## src/rtl/mbus_wakeup_int_req_ctrl_if.sv

```systemverilog
// rtl/mbus_wakeup_int_req_ctrl_if.sv - request/wakeup/grant bundle between layer logic, MBus controllers and the requester
interface mbus_wakeup_int_req_ctrl_if #(
  parameter int NUM_SRC = 4,
  parameter int ID_W    = 2
);
  logic [NUM_SRC-1:0] req_set;
  logic [NUM_SRC-1:0] req_mask;
  logic               mbc_isolate;
  logic               wakeup_req;
  logic               int_valid;
  logic [ID_W-1:0]    int_id;
  logic               int_ack;
  logic [NUM_SRC-1:0] pending;
  logic               timeout_err;
  logic               err_clr;
  logic               busy;

  modport master (
    input  req_set, req_mask, mbc_isolate, int_ack, err_clr,
    output wakeup_req, int_valid, int_id, pending, timeout_err, busy
  );

  modport slave (
    output req_set, req_mask, mbc_isolate, int_ack, err_clr,
    input  wakeup_req, int_valid, int_id, pending, timeout_err, busy
  );
endinterface

```

## src/rtl/mbus_wakeup_int_req_ctrl.sv

```systemverilog
// rtl/mbus_wakeup_int_req_ctrl.sv - wakes the MBus domain and presents pending interrupt requests one at a time
module mbus_wakeup_int_req_ctrl #(
  parameter int NUM_SRC   = 4,
  parameter int ID_W      = 2,
  parameter int TIMEOUT   = 255,
  parameter int GAP_CYC   = 4,
  parameter int MAX_RETRY = 3
) (
  input  logic                        clk,
  input  logic                        rst_n,
  mbus_wakeup_int_req_ctrl_if.master  bus
);
  localparam int CNT_MAX = (TIMEOUT > GAP_CYC) ? TIMEOUT : GAP_CYC;
  localparam int CNT_W   = $clog2(CNT_MAX + 1);
  localparam int RTY_W   = $clog2(MAX_RETRY + 2);
  localparam logic [CNT_W-1:0] WAKE_LAST = CNT_W'(TIMEOUT - 1);
  localparam logic [CNT_W-1:0] GAP_LAST  = CNT_W'(GAP_CYC - 1);
  localparam logic [RTY_W-1:0] RTY_LAST  = RTY_W'(MAX_RETRY);

  typedef enum logic [1:0] {IDLE, WAKE, GAP, GRANT} state_t;

  state_t             state;
  logic               iso_meta, iso_s;
  logic [NUM_SRC-1:0] pend, elig, clr;
  logic [CNT_W-1:0]   cnt;
  logic [RTY_W-1:0]   retry;
  logic [ID_W-1:0]    winner, int_id;
  logic               wakeup_req, int_valid, busy, timeout_err;

  // Isolate comes from another power domain; flops park at "asleep".
  always_ff @(posedge clk or negedge rst_n) begin
    if (!rst_n) begin
      iso_meta <= 1'b1;
      iso_s    <= 1'b1;
    end else begin
      iso_meta <= bus.mbc_isolate;
      iso_s    <= iso_meta;
    end
  end

  assign elig = pend & bus.req_mask;
  assign clr  = (state == GRANT && bus.int_ack) ? (NUM_SRC'(1) << int_id) : '0;

  always_comb begin
    winner = '0;
    for (int i = NUM_SRC - 1; i >= 0; i--) begin
      if (elig[i]) winner = ID_W'(i);
    end
  end

  // A new request on the bit being acknowledged survives the clear.
  always_ff @(posedge clk or negedge rst_n) begin
    if (!rst_n) pend <= '0;
    else        pend <= (pend & ~clr) | bus.req_set;
  end

  always_ff @(posedge clk or negedge rst_n) begin
    if (!rst_n) begin
      state       <= IDLE;
      cnt         <= '0;
      retry       <= '0;
      int_id      <= '0;
      wakeup_req  <= 1'b0;
      int_valid   <= 1'b0;
      busy        <= 1'b0;
      timeout_err <= 1'b0;
    end else begin
      if (bus.err_clr) timeout_err <= 1'b0;
      case (state)
        IDLE: begin
          if (elig != '0) begin
            if (!iso_s) begin
              state     <= GRANT;
              int_valid <= 1'b1;
              busy      <= 1'b1;
              int_id    <= winner;
            end else if (!timeout_err) begin
              state      <= WAKE;
              wakeup_req <= 1'b1;
              busy       <= 1'b1;
              cnt        <= '0;
              retry      <= '0;
            end
          end
        end
        WAKE, GAP: begin
          if (elig == '0) begin
            state      <= IDLE;
            wakeup_req <= 1'b0;
            busy       <= 1'b0;
          end else if (!iso_s) begin
            state      <= GRANT;
            wakeup_req <= 1'b0;
            int_valid  <= 1'b1;
            int_id     <= winner;
          end else if (state == WAKE && cnt == WAKE_LAST) begin
            cnt        <= '0;
            wakeup_req <= 1'b0;
            if (retry < RTY_LAST) begin
              retry <= retry + 1'b1;
              state <= GAP;
            end else begin
              // Setting the error here outranks a same-cycle err_clr.
              timeout_err <= 1'b1;
              state       <= IDLE;
              busy        <= 1'b0;
            end
          end else if (state == GAP && cnt == GAP_LAST) begin
            cnt        <= '0;
            state      <= WAKE;
            wakeup_req <= 1'b1;
          end else begin
            cnt <= cnt + 1'b1;
          end
        end
        GRANT: begin
          // Ack and bus-asleep both return to IDLE; only the ack clears pend.
          if (bus.int_ack || iso_s) begin
            state     <= IDLE;
            int_valid <= 1'b0;
            busy      <= 1'b0;
          end
        end
        default: begin
          state      <= IDLE;
          wakeup_req <= 1'b0;
          int_valid  <= 1'b0;
          busy       <= 1'b0;
        end
      endcase
    end
  end

  assign bus.wakeup_req  = wakeup_req;
  assign bus.int_valid   = int_valid;
  assign bus.int_id      = int_id;
  assign bus.pending     = pend;
  assign bus.timeout_err = timeout_err;
  assign bus.busy        = busy;
endmodule
```

## src/flat_wrapper.sv

```systemverilog
// flat-port wrapper written by rule: the top's interface ports become plain ports
module mbus_wakeup_int_req_ctrl_flat 
#(
  parameter int NUM_SRC   = 4,
  parameter int ID_W      = 2,
  parameter int TIMEOUT   = 255,
  parameter int GAP_CYC   = 4,
  parameter int MAX_RETRY = 3
)
  (clk, rst_n, bus_req_set, bus_req_mask, bus_mbc_isolate, bus_int_ack, bus_err_clr, bus_wakeup_req, bus_int_valid, bus_int_id, bus_pending, bus_timeout_err, bus_busy);
  mbus_wakeup_int_req_ctrl_if #(.NUM_SRC(NUM_SRC), .ID_W(ID_W)) bus_i ();
  input  logic clk;
  input  logic rst_n;
  input wire logic [$bits(bus_i.req_set)-1:0] bus_req_set;
  input wire logic [$bits(bus_i.req_mask)-1:0] bus_req_mask;
  input wire logic [$bits(bus_i.mbc_isolate)-1:0] bus_mbc_isolate;
  input wire logic [$bits(bus_i.int_ack)-1:0] bus_int_ack;
  input wire logic [$bits(bus_i.err_clr)-1:0] bus_err_clr;
  output wire logic [$bits(bus_i.wakeup_req)-1:0] bus_wakeup_req;
  output wire logic [$bits(bus_i.int_valid)-1:0] bus_int_valid;
  output wire logic [$bits(bus_i.int_id)-1:0] bus_int_id;
  output wire logic [$bits(bus_i.pending)-1:0] bus_pending;
  output wire logic [$bits(bus_i.timeout_err)-1:0] bus_timeout_err;
  output wire logic [$bits(bus_i.busy)-1:0] bus_busy;
  assign bus_i.req_set = bus_req_set;
  assign bus_i.req_mask = bus_req_mask;
  assign bus_i.mbc_isolate = bus_mbc_isolate;
  assign bus_i.int_ack = bus_int_ack;
  assign bus_i.err_clr = bus_err_clr;
  assign bus_wakeup_req = bus_i.wakeup_req;
  assign bus_int_valid = bus_i.int_valid;
  assign bus_int_id = bus_i.int_id;
  assign bus_pending = bus_i.pending;
  assign bus_timeout_err = bus_i.timeout_err;
  assign bus_busy = bus_i.busy;
  mbus_wakeup_int_req_ctrl #(.NUM_SRC(NUM_SRC), .ID_W(ID_W), .TIMEOUT(TIMEOUT), .GAP_CYC(GAP_CYC), .MAX_RETRY(MAX_RETRY)) u_core (.clk(clk), .rst_n(rst_n), .bus(bus_i));
endmodule
```

## config.mk

```make
export PLATFORM = asap7
export DESIGN_NAME = mbus_wakeup_int_req_ctrl_flat
export DESIGN_NICKNAME = d
export VERILOG_FILES = /design/src/rtl/mbus_wakeup_int_req_ctrl_if.sv /design/src/rtl/mbus_wakeup_int_req_ctrl.sv /design/src/flat_wrapper.sv
export SDC_FILE = /design/constraint.sdc
export NUM_CORES = 1
export LEC_CHECK = 0
export BUFFER_PORTS_ARGS = -buffer_cell BUFx4_ASAP7_75t_R
export CORE_ASPECT_RATIO = 0.5
export CORE_MARGIN = 1
export CORE_UTILIZATION = 35
export CORNER = WC
export DETAILED_ROUTE_END_ITERATION = 7
export GPL_TIMING_DRIVEN = 0
export SLEW_MARGIN = 10
export SYNTH_ARGS = -nofsm -noshare
export SYNTH_HDL_FRONTEND = slang
export SYNTH_SLANG_ARGS = --single-unit
```

## constraint.sdc

```tcl
# times in ps, capacitances in fF
create_clock -name clk -period 500 [get_ports clk]
set_input_delay 125 -clock clk [delete_from_list [all_inputs] [get_ports clk]]
set_output_delay 125 -clock clk [all_outputs]
set_load 0.5 [all_outputs]
```

# --- After elaboration in Yosys (flattened, before gate mapping) ---
# Index checks and enable logic that the tools add are counted.
word_totals:
  ff_bits: 25
  output_inout_bits: 10
op_classes:
  add_sub_neg: 2
  n_lt_le_gt_ge: 1
  eq_ne: 18
  shift: 1
  mux: 61
  n_bitwise: 4
  reduce_logical: 16
op_table:
  columns: ["operator", "n"]
  rows:
  - ["2-to-1 mux 8 bit", 7]
  - ["2-to-1 mux 2 bit", 16]
  - ["2-to-1 mux 1 bit", 23]
  - ["2-to-1 mux 3 bit", 7]
  - ["one-hot mux 8 bit (2 select lines)", 1]
  - ["AND reduction 6 bit", 2]
  - ["inequality test 2 x 1 -> 1 bit (second input constant)", 5]
  - ["adder 8 x 1 -> 8 bit (second input constant)", 1]
  - ["AND 4 bit", 2]
  - ["== test 8 x 2 -> 1 bit (second input constant)", 1]
  - ["== test 8 bit (second input constant)", 1]
  - ["AND reduction 8 bit", 1]
  - ["inequality test 2 bit (second input constant)", 3]
  - ["inequality test 3 x 1 -> 1 bit (second input constant)", 2]
  - ["one-hot mux 1 bit (3 select lines)", 2]
  - ["one-hot mux 2 bit (3 select lines)", 1]
  - ["one-hot mux 3 bit (2 select lines)", 1]
  - ["AND reduction 3 bit", 2]
  - ["inequality test 5 bit (second input constant)", 1]
  - ["AND reduction 5 bit", 1]
  - ["== test 2 bit (second input constant)", 2]
  - ["zero test 4 bit", 1]
  - ["2-to-1 mux 4 bit", 1]
  - ["inverter 4 bit", 1]
  - ["other kinds (16)", 18]

# --- Depth between registers and ports, before layout ---
# Gate-level depths: netlist of the first run.
depth:
  word_depth: 8
  depth_mapped: 8
  depth_no_buf: 6

# --- Worst setup path after synthesis of the first run ---
# OpenSTA, ideal clock, no wires.
synth_path:
  kind: "reg-to-reg"
  startpoint: "register u_core.cnt[5]"
  endpoint: "register u_core.wakeup_req, in the netlist u_core.bus.wakeup_req"
  t_arrival_ps: 485.0
  required_ps: 466.0
  setup_slack_ps: -19.0
  path_stages_with_launch: 8
  n_path_buf: 1
  path_cell_list: "DFFASRHQNx1 OR5x1 OR5x1 BUFx6f OA211x2 NAND3x1 OA211x2 OA22x2"
synth_between:
  elab_chain_len: 6
  word_cells_on_any_way: 10
synth_lines:
  columns: ["element", "line_no", "text"]
  rows:
  - ["start, declared", "mbus_wakeup_int_req_ctrl.sv:25", "logic [CNT_W-1:0] cnt;"]
  - ["start signal, assigned", "mbus_wakeup_int_req_ctrl.sv:113", "cnt <= cnt + 1'b1;"]
  - ["== test 8 bit", "mbus_wakeup_int_req_ctrl.sv:96", "end else if (state == WAKE && cnt == WAKE_LAST) begin"]
  - ["logical AND 1 bit", "mbus_wakeup_int_req_ctrl.sv:96", null]
  - ["2-to-1 mux 1 bit", "mbus_wakeup_int_req_ctrl.sv:96", null]
  - ["2-to-1 mux 1 bit", "mbus_wakeup_int_req_ctrl.sv:91", "end else if (!iso_s) begin"]
  - ["2-to-1 mux 1 bit", "mbus_wakeup_int_req_ctrl.sv:87", "if (elig == '0) begin"]
  - ["one-hot mux 1 bit (2 select lines)", "mbus_wakeup_int_req_ctrl.sv:69", "case (state)"]
  - ["end signal, assigned", "mbus_wakeup_int_req_ctrl.sv:89", "wakeup_req <= 1'b0;"]
  - ["end signal, assigned", "mbus_wakeup_int_req_ctrl.sv:93", "wakeup_req <= 1'b0;"]
  - ["end signal, assigned", "mbus_wakeup_int_req_ctrl.sv:98", "wakeup_req <= 1'b0;"]
  - ["end, declared", "mbus_wakeup_int_req_ctrl.sv:28", "logic wakeup_req, int_valid, busy, timeout_err;"]
# Parallel ways exist; a longest one is shown, timed or not.
# A chain may end at the register's enable or synchronous reset.

# --- Worst setup path after layout of the first run ---
layout_path:
  startpoint: "register u_core.cnt[6]"
  endpoint: "register u_core.wakeup_req, in the netlist u_core.bus.wakeup_req"
# The elaborated chain is that of the path after synthesis.

==> qor.csv, run 1 <==
stage,metric,value,unit
sta,unrepaired setup endpoints after global routing,true,
global_routing,vias in the first global route,1471,
worst_setup_path,CP Launch Point,u_core.cnt[6],
worst_hold_path,min-delay src,bus_mbc_isolate,
worst_setup_path,cells along the critical path,OR5x1 -> OR5x1 -> BUFx6f -> OA211x2 -> NAND3x2 -> OA211x2 -> OA22x2,
detailed_routing,1st-pass router iterations,4,
global_routing,global-route wire length before repair,662,µm
detailed_routing,routed vias,1573,
worst_setup_path,Critical Path Max Stage Delay,103,ps
pwr,combinational power share,58.1,%
placed_design,"worst slack, placed",-18.11,ps
detailed_routing,mean routed wirelength per cell,1.550,µm
sta,Setup-failing EPs final,0,
floorplan,die height,7.535,µm
worst_setup_path,Crit-path slowest cell,DFFASRHQNx1,
pwr,maximum vdd drop,0.003632,V
sta,Slew Limit Fails,0,
synthesis,"Seq/Total Area, Yosys",44.19,%
worst_setup_path,Startpoint Class,flop,
detailed_routing,DRC errors left,0,
clock_tree,Clock Path Buffers,2,
sta,Final min period,494.2,ps
clock_tree,TritonCTS Sinks,25,
pwr,Flop pwr share,30.9,%
detailed_routing,vias per inst,6.317,
placed_design,GPL Wtd Cong,0.5209,
sta,clock skew,4.171,ps
clock_tree,CTS tree,built,
synthesis,Ys Warns,1,
clock_tree,Clock Latency Late Sink,77,ps
worst_setup_path,crit path capture type,flop,
placed_design,Port Buf Inserts,22,
global_routing,GRT Total Usage,5.133,%
floorplan,Rows,20,
synthesis,"flops & latches, synth",25,
detailed_routing,antenna-violating nets left,0,
synthesis,Mapped Cells,153,
layout,Diodes inserted,0,
pwr,Pint,0.0001334,W
pwr,switching power,0.00008072,W
synthesis,Post-Syn Area per Cell,0.1402,µm²
flow_run,max_cap viols,0,
worst_setup_path,RR Startpoint,u_core.cnt[6],
synthesis,library cells used by synthesis,29,
sta,Achievable Freq,2023,MHz
global_routing,largest net degree at the start of global routing,26,
layout,final core utilization,45.29,%
clock_tree,Root Buffer,BUFx4,
sta,setup slack after layout,5.759,ps
sta,WHS,54.29,ps
sta,Max transition margin,69.72,%
sta,Fin. Hold Viols,0,
clock_tree,clk slew on worst S/H paths,39,ps
worst_setup_path,Required @ worst endpoint,555,ps
worst_setup_path,CP max FO,6,
worst_setup_path,CP bufs+invs,1,
floorplan,CORE AREA,59.49,µm²
pwr,Sw Ratio,37.66,%
floorplan,Die X,13.07,µm
placed_design,DP HPWL,289.2,µm
layout,Area Growth Syn to Fin,25.63,%
clock_tree,H-tree depth,1,
worst_hold_path,Worst Hold Class,in2reg,
pwr,P_leak,277.7,nW
sta,Final Cycle Share,98.85,%
layout,nets,223,
pwr,power per cell area,7956,nW/µm²
sta,worst-margin pin slew,96.91,ps
worst_setup_path,crit path kind,reg2reg,
floorplan,starting density of the core,36.05,%
clock_tree,CTS buffer count,3,
synthesis,Post-Syn Area,21.45,µm²
floorplan,DIE AREA,98.48,µm²
outcome,outcome,completed,
layout,share of layout cells above drive strength 1,32.54,%
detailed_routing,total wire length,386,µm
pwr,clock network fraction of design power,11.0,%
worst_setup_path,crit path DAT,549,ps
floorplan,io pins,23,
worst_setup_path,Crit path max-delay family,simple AND/OR/NAND/NOR gates,
detailed_routing,Iter 0 DRT Violations,47,
global_routing,Overflow after GRT,0,
[worst register-to-register path, stage delays in order, from the launching register on]
cell         delay [ps]
DFFASRHQNx1         103
OR5x1                81
OR5x1                73
BUFx6f               35
OA211x2              65
NAND3x2              35
OA211x2              47
OA22x2               32
[cell type report]
class | instances | area (µm²)
plain buffers | 9 | 1.196
clock buffers | 4 | 0.3791
fillers | 339 | 32.54
inverters | 25 | 1.094
multi-input cells | 93 | 9.856
flip-flops and latches | 25 | 9.477
well taps | 40 | 1.166
tie cells | 25 | 1.094
repair buffers | 28 | 2.683
[cell usage in the layout (no fill, tap or decap), types with 2 or more instances in the layout]
cell,n
INVx1,25
BUFx4,25
DFFASRHQNx1,25
TIEHIx1,25
AO21x1,13
NAND2x1,10
BUFx2,9
OAI21x1,9
OA211x2,8
BUFx6f,6
OR3x1,6
AND3x1,6
OA21x2,5
OR4x1,4
NOR2x1,4
OR2x2,3
OR4x2,3
AND4x1,3
AOI21x1,3
OR5x1,2
AO22x1,2
XOR2x2,2
AO32x1,2
[layer usage]
layer  global-route usage (%)  routed length, µm  vias up
M6                          0                  0        0
M4                      1.444                 19       23
M5                      1.971                 19        0
M7                          0                  0        -
M2                      12.47                163      871
M1                          -                  -      613
M3                      9.429                183       66
[kinds of logic after synthesis]
group	synth area share (%)
other cells	0.2039
simple gates	21.89
xor+xnor	1.496
flops	44.19
buf+inv	10.67
compound gates	21.55
[state kept, by name (all words and copies together) (netlist names)]
register / flops
u_core.cnt: 8
u_core.bus.pending: 4
u_core.retry: 3
u_core.bus.int_id: 2
u_core.state: 2
u_core.bus.busy: 1
u_core.bus.int_valid: 1
u_core.bus.timeout_err: 1
u_core.bus.wakeup_req: 1
u_core.iso_meta: 1
u_core.iso_s: 1
[Yosys cell counts, drive strengths merged]
cell / instances / share of area [%]
AND2: 1 / 0.41
AND3: 6 / 2.4
AND4: 3 / 1.4
AND5: 1 / 0.54
AO21: 13 / 5.3
AO22: 2 / 1.2
AO32: 2 / 1.1
AOI21: 3 / 1.6
BUF: 9 / 5.6
DFFASRHQN: 25 / 44
INV: 25 / 5.1
NAND2: 10 / 4.1
NAND3: 2 / 1.5
NOR2: 4 / 1.6
OA21: 5 / 2.4
OA211: 8 / 4.4
OA22: 1 / 0.68
OAI21: 9 / 4.9
OR2: 5 / 2.2
OR3: 6 / 2.4
OR4: 7 / 3.5
OR5: 3 / 1.7
TIEHI: 1 / 0.20
XOR2: 2 / 1.5
[power by group through the flow]
stage	registers [W]	logic, W	clock network, W
after global routing	0.0000674	0.000131	0.0000255
after CTS	0.0000663	0.000124	0.0000244
after global placement	0.0000687	0.000120	0
after detailed placement	0.0000690	0.000121	0
final	0.0000663	0.000124	0.0000236
after floorplan	0.0000675	0.000101	0
[path summary, 6_finish.rpt]
| kind | to | slack, ps | cells after the start |
|---|---|---|---|
| worst min-delay path | u_core.iso_meta | 54 | 1 |
| max in group asynchronous | u_core.iso_meta | 384 | 1 |
| worst max register to register | u_core.bus.wakeup_req | 6 | 7 |
| worst max-delay path | u_core.bus.wakeup_req | 6 | 7 |
| worst min register to register | u_core.iso_s | 68 | 1 |
| min in group asynchronous | u_core.retry[1] | 55 | 1 |
[metrics by stage]
stage | area, µm² | setup TNS, ps | std cells | power (W)
finish | 26.94 | 0 | 249 | 0.0002144
global route | 26.94 | -3.693 | 249 | 0.0002241
CTS | 26.78 | 0 | 248 | 0.0002148
detailed placement | 26.04 | -66.67 | 239 | 0.0001896
global placement | 26.04 | -75.75 | 239 | 0.0001888
floorplan | 22.63 | -0.5421 | 177 | 0.0001684
[repair_timing]
action	CTS	global route
hold endpoints to repair	0	0
endpoints found under the setup margin	4	4
cloned	0	0
resized for setup	0	1
pin swaps	0	1
setup buffers	5	1
hold buffers	0	0
Power figures use the tool's default switching activity.
==> inputs of run 2 (changes only) <==
MAX_ROUTING_LAYER = M5   (was not set)
==> run 2 against run 1 <==
Power about the same. Global-route usage grew 1.6 points. Flip-flop and latch count is the same. Register-to-register slack about the same. Setup slack gained 0.23 ps. Routed wire length stayed put. Sequential power about the same. Die area unchanged. Via count shrank 0.76%. Critical path type unchanged. Largest cell class unchanged.
==> qor.csv, run 2 (synthesis gave the netlist of run 1 again) <==
stage,metric,value,unit,change
outcome,outcome,completed,,
worst_setup_path,Startpoint Class,flop,,
pwr,P_leak,277.7,nW,unchanged
layout,Area Growth Syn to Fin,25.63,%,unchanged
worst_setup_path,crit path capture type,flop,,
sta,Fin. Hold Viols,0,,unchanged
global_routing,vias in the first global route,1457,,-0.95%
worst_hold_path,Worst Hold Class,in2reg,,
clock_tree,Clock Path Buffers,2,,unchanged
sta,Slew Limit Fails,0,,unchanged
layout,Fill cells,339,,unchanged
global_routing,Overflow after GRT,0,,unchanged
clock_tree,clk slew on worst S/H paths,39,ps,about the same
floorplan,Rows,20,,unchanged
floorplan,Die X,13.07,µm,unchanged
layout,share of layout cells above drive strength 1,32.54,%,unchanged
global_routing,GRT Total Usage,6.747,%,+1.6 points
sta,Max transition margin,69.80,%,+0.081 points
sta,worst-margin pin slew,96.65,ps,-0.2576 ps
layout,"commonest non-fill, non-tap cells in the layout","INVx1 (25), BUFx4 (25), DFFASRHQNx1 (25), TIEHIx1 (25), AO21x1 (13)",,
clock_tree,TritonCTS Sinks,25,,unchanged
placed_design,GPL Wtd Cong,0.5894,,+13%
detailed_routing,routed vias,1561,,-0.76%
layout,nets,223,,unchanged
detailed_routing,1st-pass router iterations,3,,-1
clock_tree,CTS tree,built,,
detailed_routing,vias per inst,6.269,,-0.76%
detailed_routing,Iter 0 DRT Violations,44,,-6.4%
clock_tree,H-tree depth,1,,unchanged
worst_setup_path,crit path DAT,549,ps,about the same
clock_tree,Root Buffer,BUFx4,,
layout,Largest register FFs,8,,unchanged
pwr,maximum vdd drop,0.003636,V,+0.12%
sta,Achievable Freq,2024,MHz,about the same
sta,setup TNS,0,ps,unchanged
floorplan,CORE AREA,59.49,µm²,unchanged
placed_design,Port Buf Inserts,22,,unchanged
clock_tree,Clock Latency Late Sink,77,ps,about the same
clock_tree,CTS buffer count,3,,unchanged
floorplan,die height,7.535,µm,unchanged
sta,unrepaired setup endpoints after global routing,true,,
worst_setup_path,CP max FO,6,,unchanged
clock_tree,"Hold-fix buffers, CTS",0,,unchanged
placed_design,DP HPWL,289.2,µm,unchanged
floorplan,starting density of the core,36.05,%,unchanged
global_routing,global-route wire length before repair,669,µm,+1.1%
floorplan,DIE AREA,98.48,µm²,unchanged
worst_setup_path,crit path kind,reg2reg,,
sta,setup slack after layout,5.984,ps,+0.2254 ps
floorplan,io pins,23,,unchanged
sta,Final Cycle Share,98.80,%,about the same
sta,WHS,54.17,ps,-0.1228 ps
sta,Final min period,494.0,ps,-0.2254 ps
detailed_routing,total wire length,386,µm,unchanged
sta,clock skew,4.252,ps,+0.08056 ps
sta,Setup-failing EPs final,0,,unchanged
flow_run,max_cap viols,0,,unchanged
placed_design,"worst slack, placed",-18.15,ps,-0.04370 ps
worst_setup_path,Required @ worst endpoint,555,ps,about the same
detailed_routing,antenna-violating nets left,0,,unchanged
layout,register area,9.477,µm²,unchanged
pwr,power per cell area,7962,nW/µm²,about the same
layout,Diodes inserted,0,,unchanged
worst_setup_path,R2R setup slack,6,ps,about the same
global_routing,largest net degree at the start of global routing,26,,unchanged
layout,Largest Register,u_core.cnt,,
detailed_routing,DRC errors left,0,,unchanged
detailed_routing,mean routed wirelength per cell,1.550,µm,unchanged
layout,area of the multi-input gates,9.856,µm²,unchanged
## run 2: cell counts in the layout (fill, tap and decap cells not counted)
No cell type changed its count.
## run 2: worst max-delay path, stage by stage (launching register included)
cell and delay [ps]:
DFFASRHQNx1 103, OR5x1 81, OR5x1 73, BUFx6f 35, OA211x2 65, NAND3x2 35
OA211x2 47, OA22x2 32
## run 2: per-stage QoR
step	util, %	area [µm²]	std cells	power, W
finish	45.29	26.94	249	0.0002145
global placement	43.77	26.04	239	0.0001888
CTS	45.02	26.78	248	0.0002148
detailed placement	43.77	26.04	239	0.0001896
floorplan	-	22.63	177	0.0001684
global route	45.29	26.94	249	0.0002242
## run 2: where the power goes
group / total [W] / switching [W] / internal, W
clock network: 0.0000237 / 0.0000136 / 0.0000100
logic: 0.000125 / 0.0000576 / 0.0000667
registers: 0.0000663 / 0.00000963 / 0.0000566
## run 2: worst paths after layout
| check | cells past startpoint | to | from |
|---|---|---|---|
| setup / recovery | 7 | u_core.bus.wakeup_req | u_core.cnt[6] |
| hold / removal | 1 | u_core.iso_meta | bus_mbc_isolate |
| setup reg to reg | 7 | u_core.bus.wakeup_req | u_core.cnt[6] |
| hold reg to reg | 1 | u_core.iso_s | u_core.iso_meta |
| max in group asynchronous | 1 | u_core.iso_meta | rst_n |
| min in group asynchronous | 1 | u_core.retry[1] | rst_n |
## run 2: layout make-up
cell class | instances | share of cell area, %
plain buffers | 9 | 4.437
repair buffers | 28 | 9.957
well taps | 40 | 4.329
tie cells | 25 | 4.058
clock buffers | 4 | 1.407
inverters | 25 | 4.058
flip-flops and latches | 25 | 35.17
multi-input cells | 93 | 36.58
## run 2: metal layers
layer | share of wire [%] | vias to the layer above | wire, µm | global-route usage (%)
M6 | 0 | 0 | 0 | -
M3 | 48 | 51 | 185 | 9.492
M1 | - | 613 | - | -
M4 | 4.1 | 21 | 16 | 1.526
M2 | 44 | 876 | 168 | 12.66
M5 | 4.1 | 0 | 16 | 1.799
M7 | 0 | - | 0 | -
## run 2: what timing repair did
action,in CTS,in global routing
endpoints found under the setup margin,4,4
resized for setup,0,1
pin swaps,0,1
setup buffers,5,1
==> inputs of run 3 (changes only) <==
CORE_ASPECT_RATIO = 0.6   (was 0.5)
GPL_TIMING_DRIVEN = not set   (was 0)
==> run 3 against run 2 <==
Maximum frequency grew 4.1%. First-iteration DRC count fell by 32%. Count of clock-buffer cells in the layout unchanged. Routed wire length up 4.7%. Sequential share of layout area up 0.70 points. Flip-flop and latch count unchanged. Die area down 0.89%. Register-to-register slack gained 19 ps. Final area shrank 1.9%. Critical path depth down 1. Via count hardly changed. Clock power down 18%. Largest cell class unchanged.
==> qor.csv, run 3 (synthesis gave the netlist of run 1 again) <==
stage,metric,value,unit,change
detailed_routing,antenna-violating nets left,0,,unchanged
global_routing,Overflow after GRT,0,,unchanged
clock_tree,clk slew on worst S/H paths,62,ps,+23 ps
floorplan,DIE AREA,97.60,µm²,-0.89%
detailed_routing,Iter 0 DRT Violations,30,,-32%
clock_tree,TritonCTS Sinks,25,,unchanged
sta,Slew Limit Fails,0,,unchanged
worst_hold_path,Worst Hold Class,in2reg,,
sta,unrepaired setup endpoints after global routing,false,,
floorplan,starting density of the core,35.95,%,-0.11 points
pwr,P_leak,255.4,nW,-8.0%
global_routing,global-route wire length before repair,682,µm,+1.9%
worst_hold_path,min-delay src,bus_mbc_isolate,,
worst_setup_path,CP max FO,5,,-1
clock_tree,"Hold-fix buffers, CTS",0,,unchanged
placed_design,GPL Wtd Cong,0.5887,,-0.12%
clock_tree,post_cts resized,0,,unchanged
sta,Final Cycle Share,94.94,%,-3.9 points
floorplan,CORE AREA,59.66,µm²,+0.29%
clock_tree,Post CTS Setup Buffer Count,0,,-5
layout,Largest register FFs,8,,unchanged
worst_setup_path,crit path kind,reg2reg,,
worst_setup_path,Required @ worst endpoint,548,ps,-7 ps
layout,Area Growth Syn to Fin,23.18,%,
sta,setup slack after layout,25.29,ps,+19.30 ps
layout,register area,9.477,µm²,unchanged
detailed_routing,mean routed wirelength per cell,1.591,µm,+2.6%
worst_setup_path,crit path DAT,523,ps,-26 ps
clock_tree,Clock Path Buffers,2,,unchanged
worst_setup_path,crit path to,u_core.bus.wakeup_req,,
detailed_routing,1st-pass router iterations,4,,+1
sta,Max transition margin,69.31,%,-0.48 points
layout,nets,224,,+0.45%
floorplan,die height,8.063,µm,+7.0%
outcome,outcome,completed,,
layout,fin area,26.42,µm²,-1.9%
placed_design,"worst slack, placed",37.52,ps,+55.67 ps
sta,clock skew,7.739,ps,+3.487 ps
worst_setup_path,Startpoint Class,flop,,
clock_tree,CTS tree,built,,
pwr,power per cell area,7610,nW/µm²,-4.4%
pwr,Power Total,0.0002011,W,-6.3%
detailed_routing,WL M2,205,µm,+22%
global_routing,vias in the first global route,1385,,-4.9%
worst_setup_path,CP Launch Point,u_core.cnt[6],,
layout,Fill cells,296,,-13%
sta,Setup-failing EPs final,0,,unchanged
sta,worst-margin pin slew,98.20,ps,+1.548 ps
worst_setup_path,R2R setup slack,25,ps,+19 ps
layout,Largest Register,u_core.cnt,,
detailed_routing,M4 Routed Length,34,µm,+110%
sta,Fin. Hold Viols,0,,unchanged
global_routing,GRT Total Usage,6.961,%,+0.21 points
global_routing,largest net degree at the start of global routing,26,,unchanged
floorplan,Die X,12.11,µm,-7.4%
detailed_routing,routed wl M3,147,µm,-21%
flow_run,max_cap viols,0,,unchanged
clock_tree,Clock Latency Late Sink,73,ps,-4 ps
pwr,maximum vdd drop,0.002643,V,-27%
detailed_routing,vias per inst,6.150,,-1.9%
placed_design,Port Buf Inserts,22,,unchanged
clock_tree,CTS buffer count,3,,unchanged
detailed_routing,routed vias,1562,,+0.064%
clock_tree,Root Buffer,BUFx2,,
floorplan,Rows,22,,+10%
floorplan,io pins,23,,unchanged
detailed_routing,total wire length,404,µm,+4.7%
detailed_routing,DRC errors left,0,,unchanged
worst_setup_path,crit path capture type,flop,,
layout,"commonest non-fill, non-tap cells in the layout","INVx1 (25), DFFASRHQNx1 (25), TIEHIx1 (25)",,
placed_design,DP HPWL,326.6,µm,+13%
worst_setup_path,R2R depth,6,,-1
sta,Final min period,474.7,ps,-19.30 ps
placed_design,placed inst area,26.13,µm²,+0.34%
worst_setup_path,RR Startpoint,u_core.cnt[6],,
layout,Diodes inserted,0,,unchanged
clock_tree,H-tree depth,1,,unchanged
worst_setup_path,worst r2r dst,u_core.bus.wakeup_req,,
layout,share of layout cells above drive strength 1,32.86,%,+0.32 points
sta,Achievable Freq,2107,MHz,+4.1%
layout,area of the multi-input gates,9.769,µm²,-0.89%
## run 3: report_power, final
group	internal (W)	switching, W	leakage (nW)
sequential	0.0000565	0.0000107	58.5
combinational	0.0000587	0.0000555	193
clock	0.00000637	0.0000131	3.77
total	0.000122	0.0000793	255
## run 3: worst min path at each step
stage                      end  slack, ps  cells after the start
5_1_grt        u_core.iso_meta         46                      1
2_1_floorplan     u_core.iso_s         67                      1
3_5_place_dp      u_core.iso_s         68                      1
4_1_cts        u_core.iso_meta         50                      1
3_3_place_gp      u_core.iso_s         68                      1
6_report       u_core.iso_meta         52                      1
## run 3: per-layer routing
layer  up-vias  GRT usage [%]  share of wire (%)
M1         616              -                  -
M4          21          1.867                8.4
M2         837          15.73                 51
M7           -              -                  0
M6           0              -                  0
M5           0          1.973                4.2
M3          88          7.204                 36
## run 3: worst max-delay path, cell delays in order (launching register included)
cell         delay [ps]
DFFASRHQNx1         106
OR5x1                84
OR5x1                73
OA211x2              67
NAND3x2              39
OA211x2              47
OA22x2               32
## run 3: area by class of cell
cell class / count / area share [%]
clock buffers: 4 / 1.104
inverters: 25 / 4.139
multi-input cells: 93 / 36.98
flip-flops and latches: 25 / 35.87
well taps: 44 / 4.857
tie cells: 25 / 4.139
repair buffers: 38 / 12.91
## run 3: stage by stage
step	hold slack, ps	instances	utilization [%]	TNS [ps]
final	52.39	254	44.28	0
after global routing	45.67	254	44.28	0
after CTS	50.07	254	44.28	0
after detailed placement	68.45	250	43.79	0
after global placement	67.79	250	43.79	0
after floorplan	67.23	177	-	-0.5421
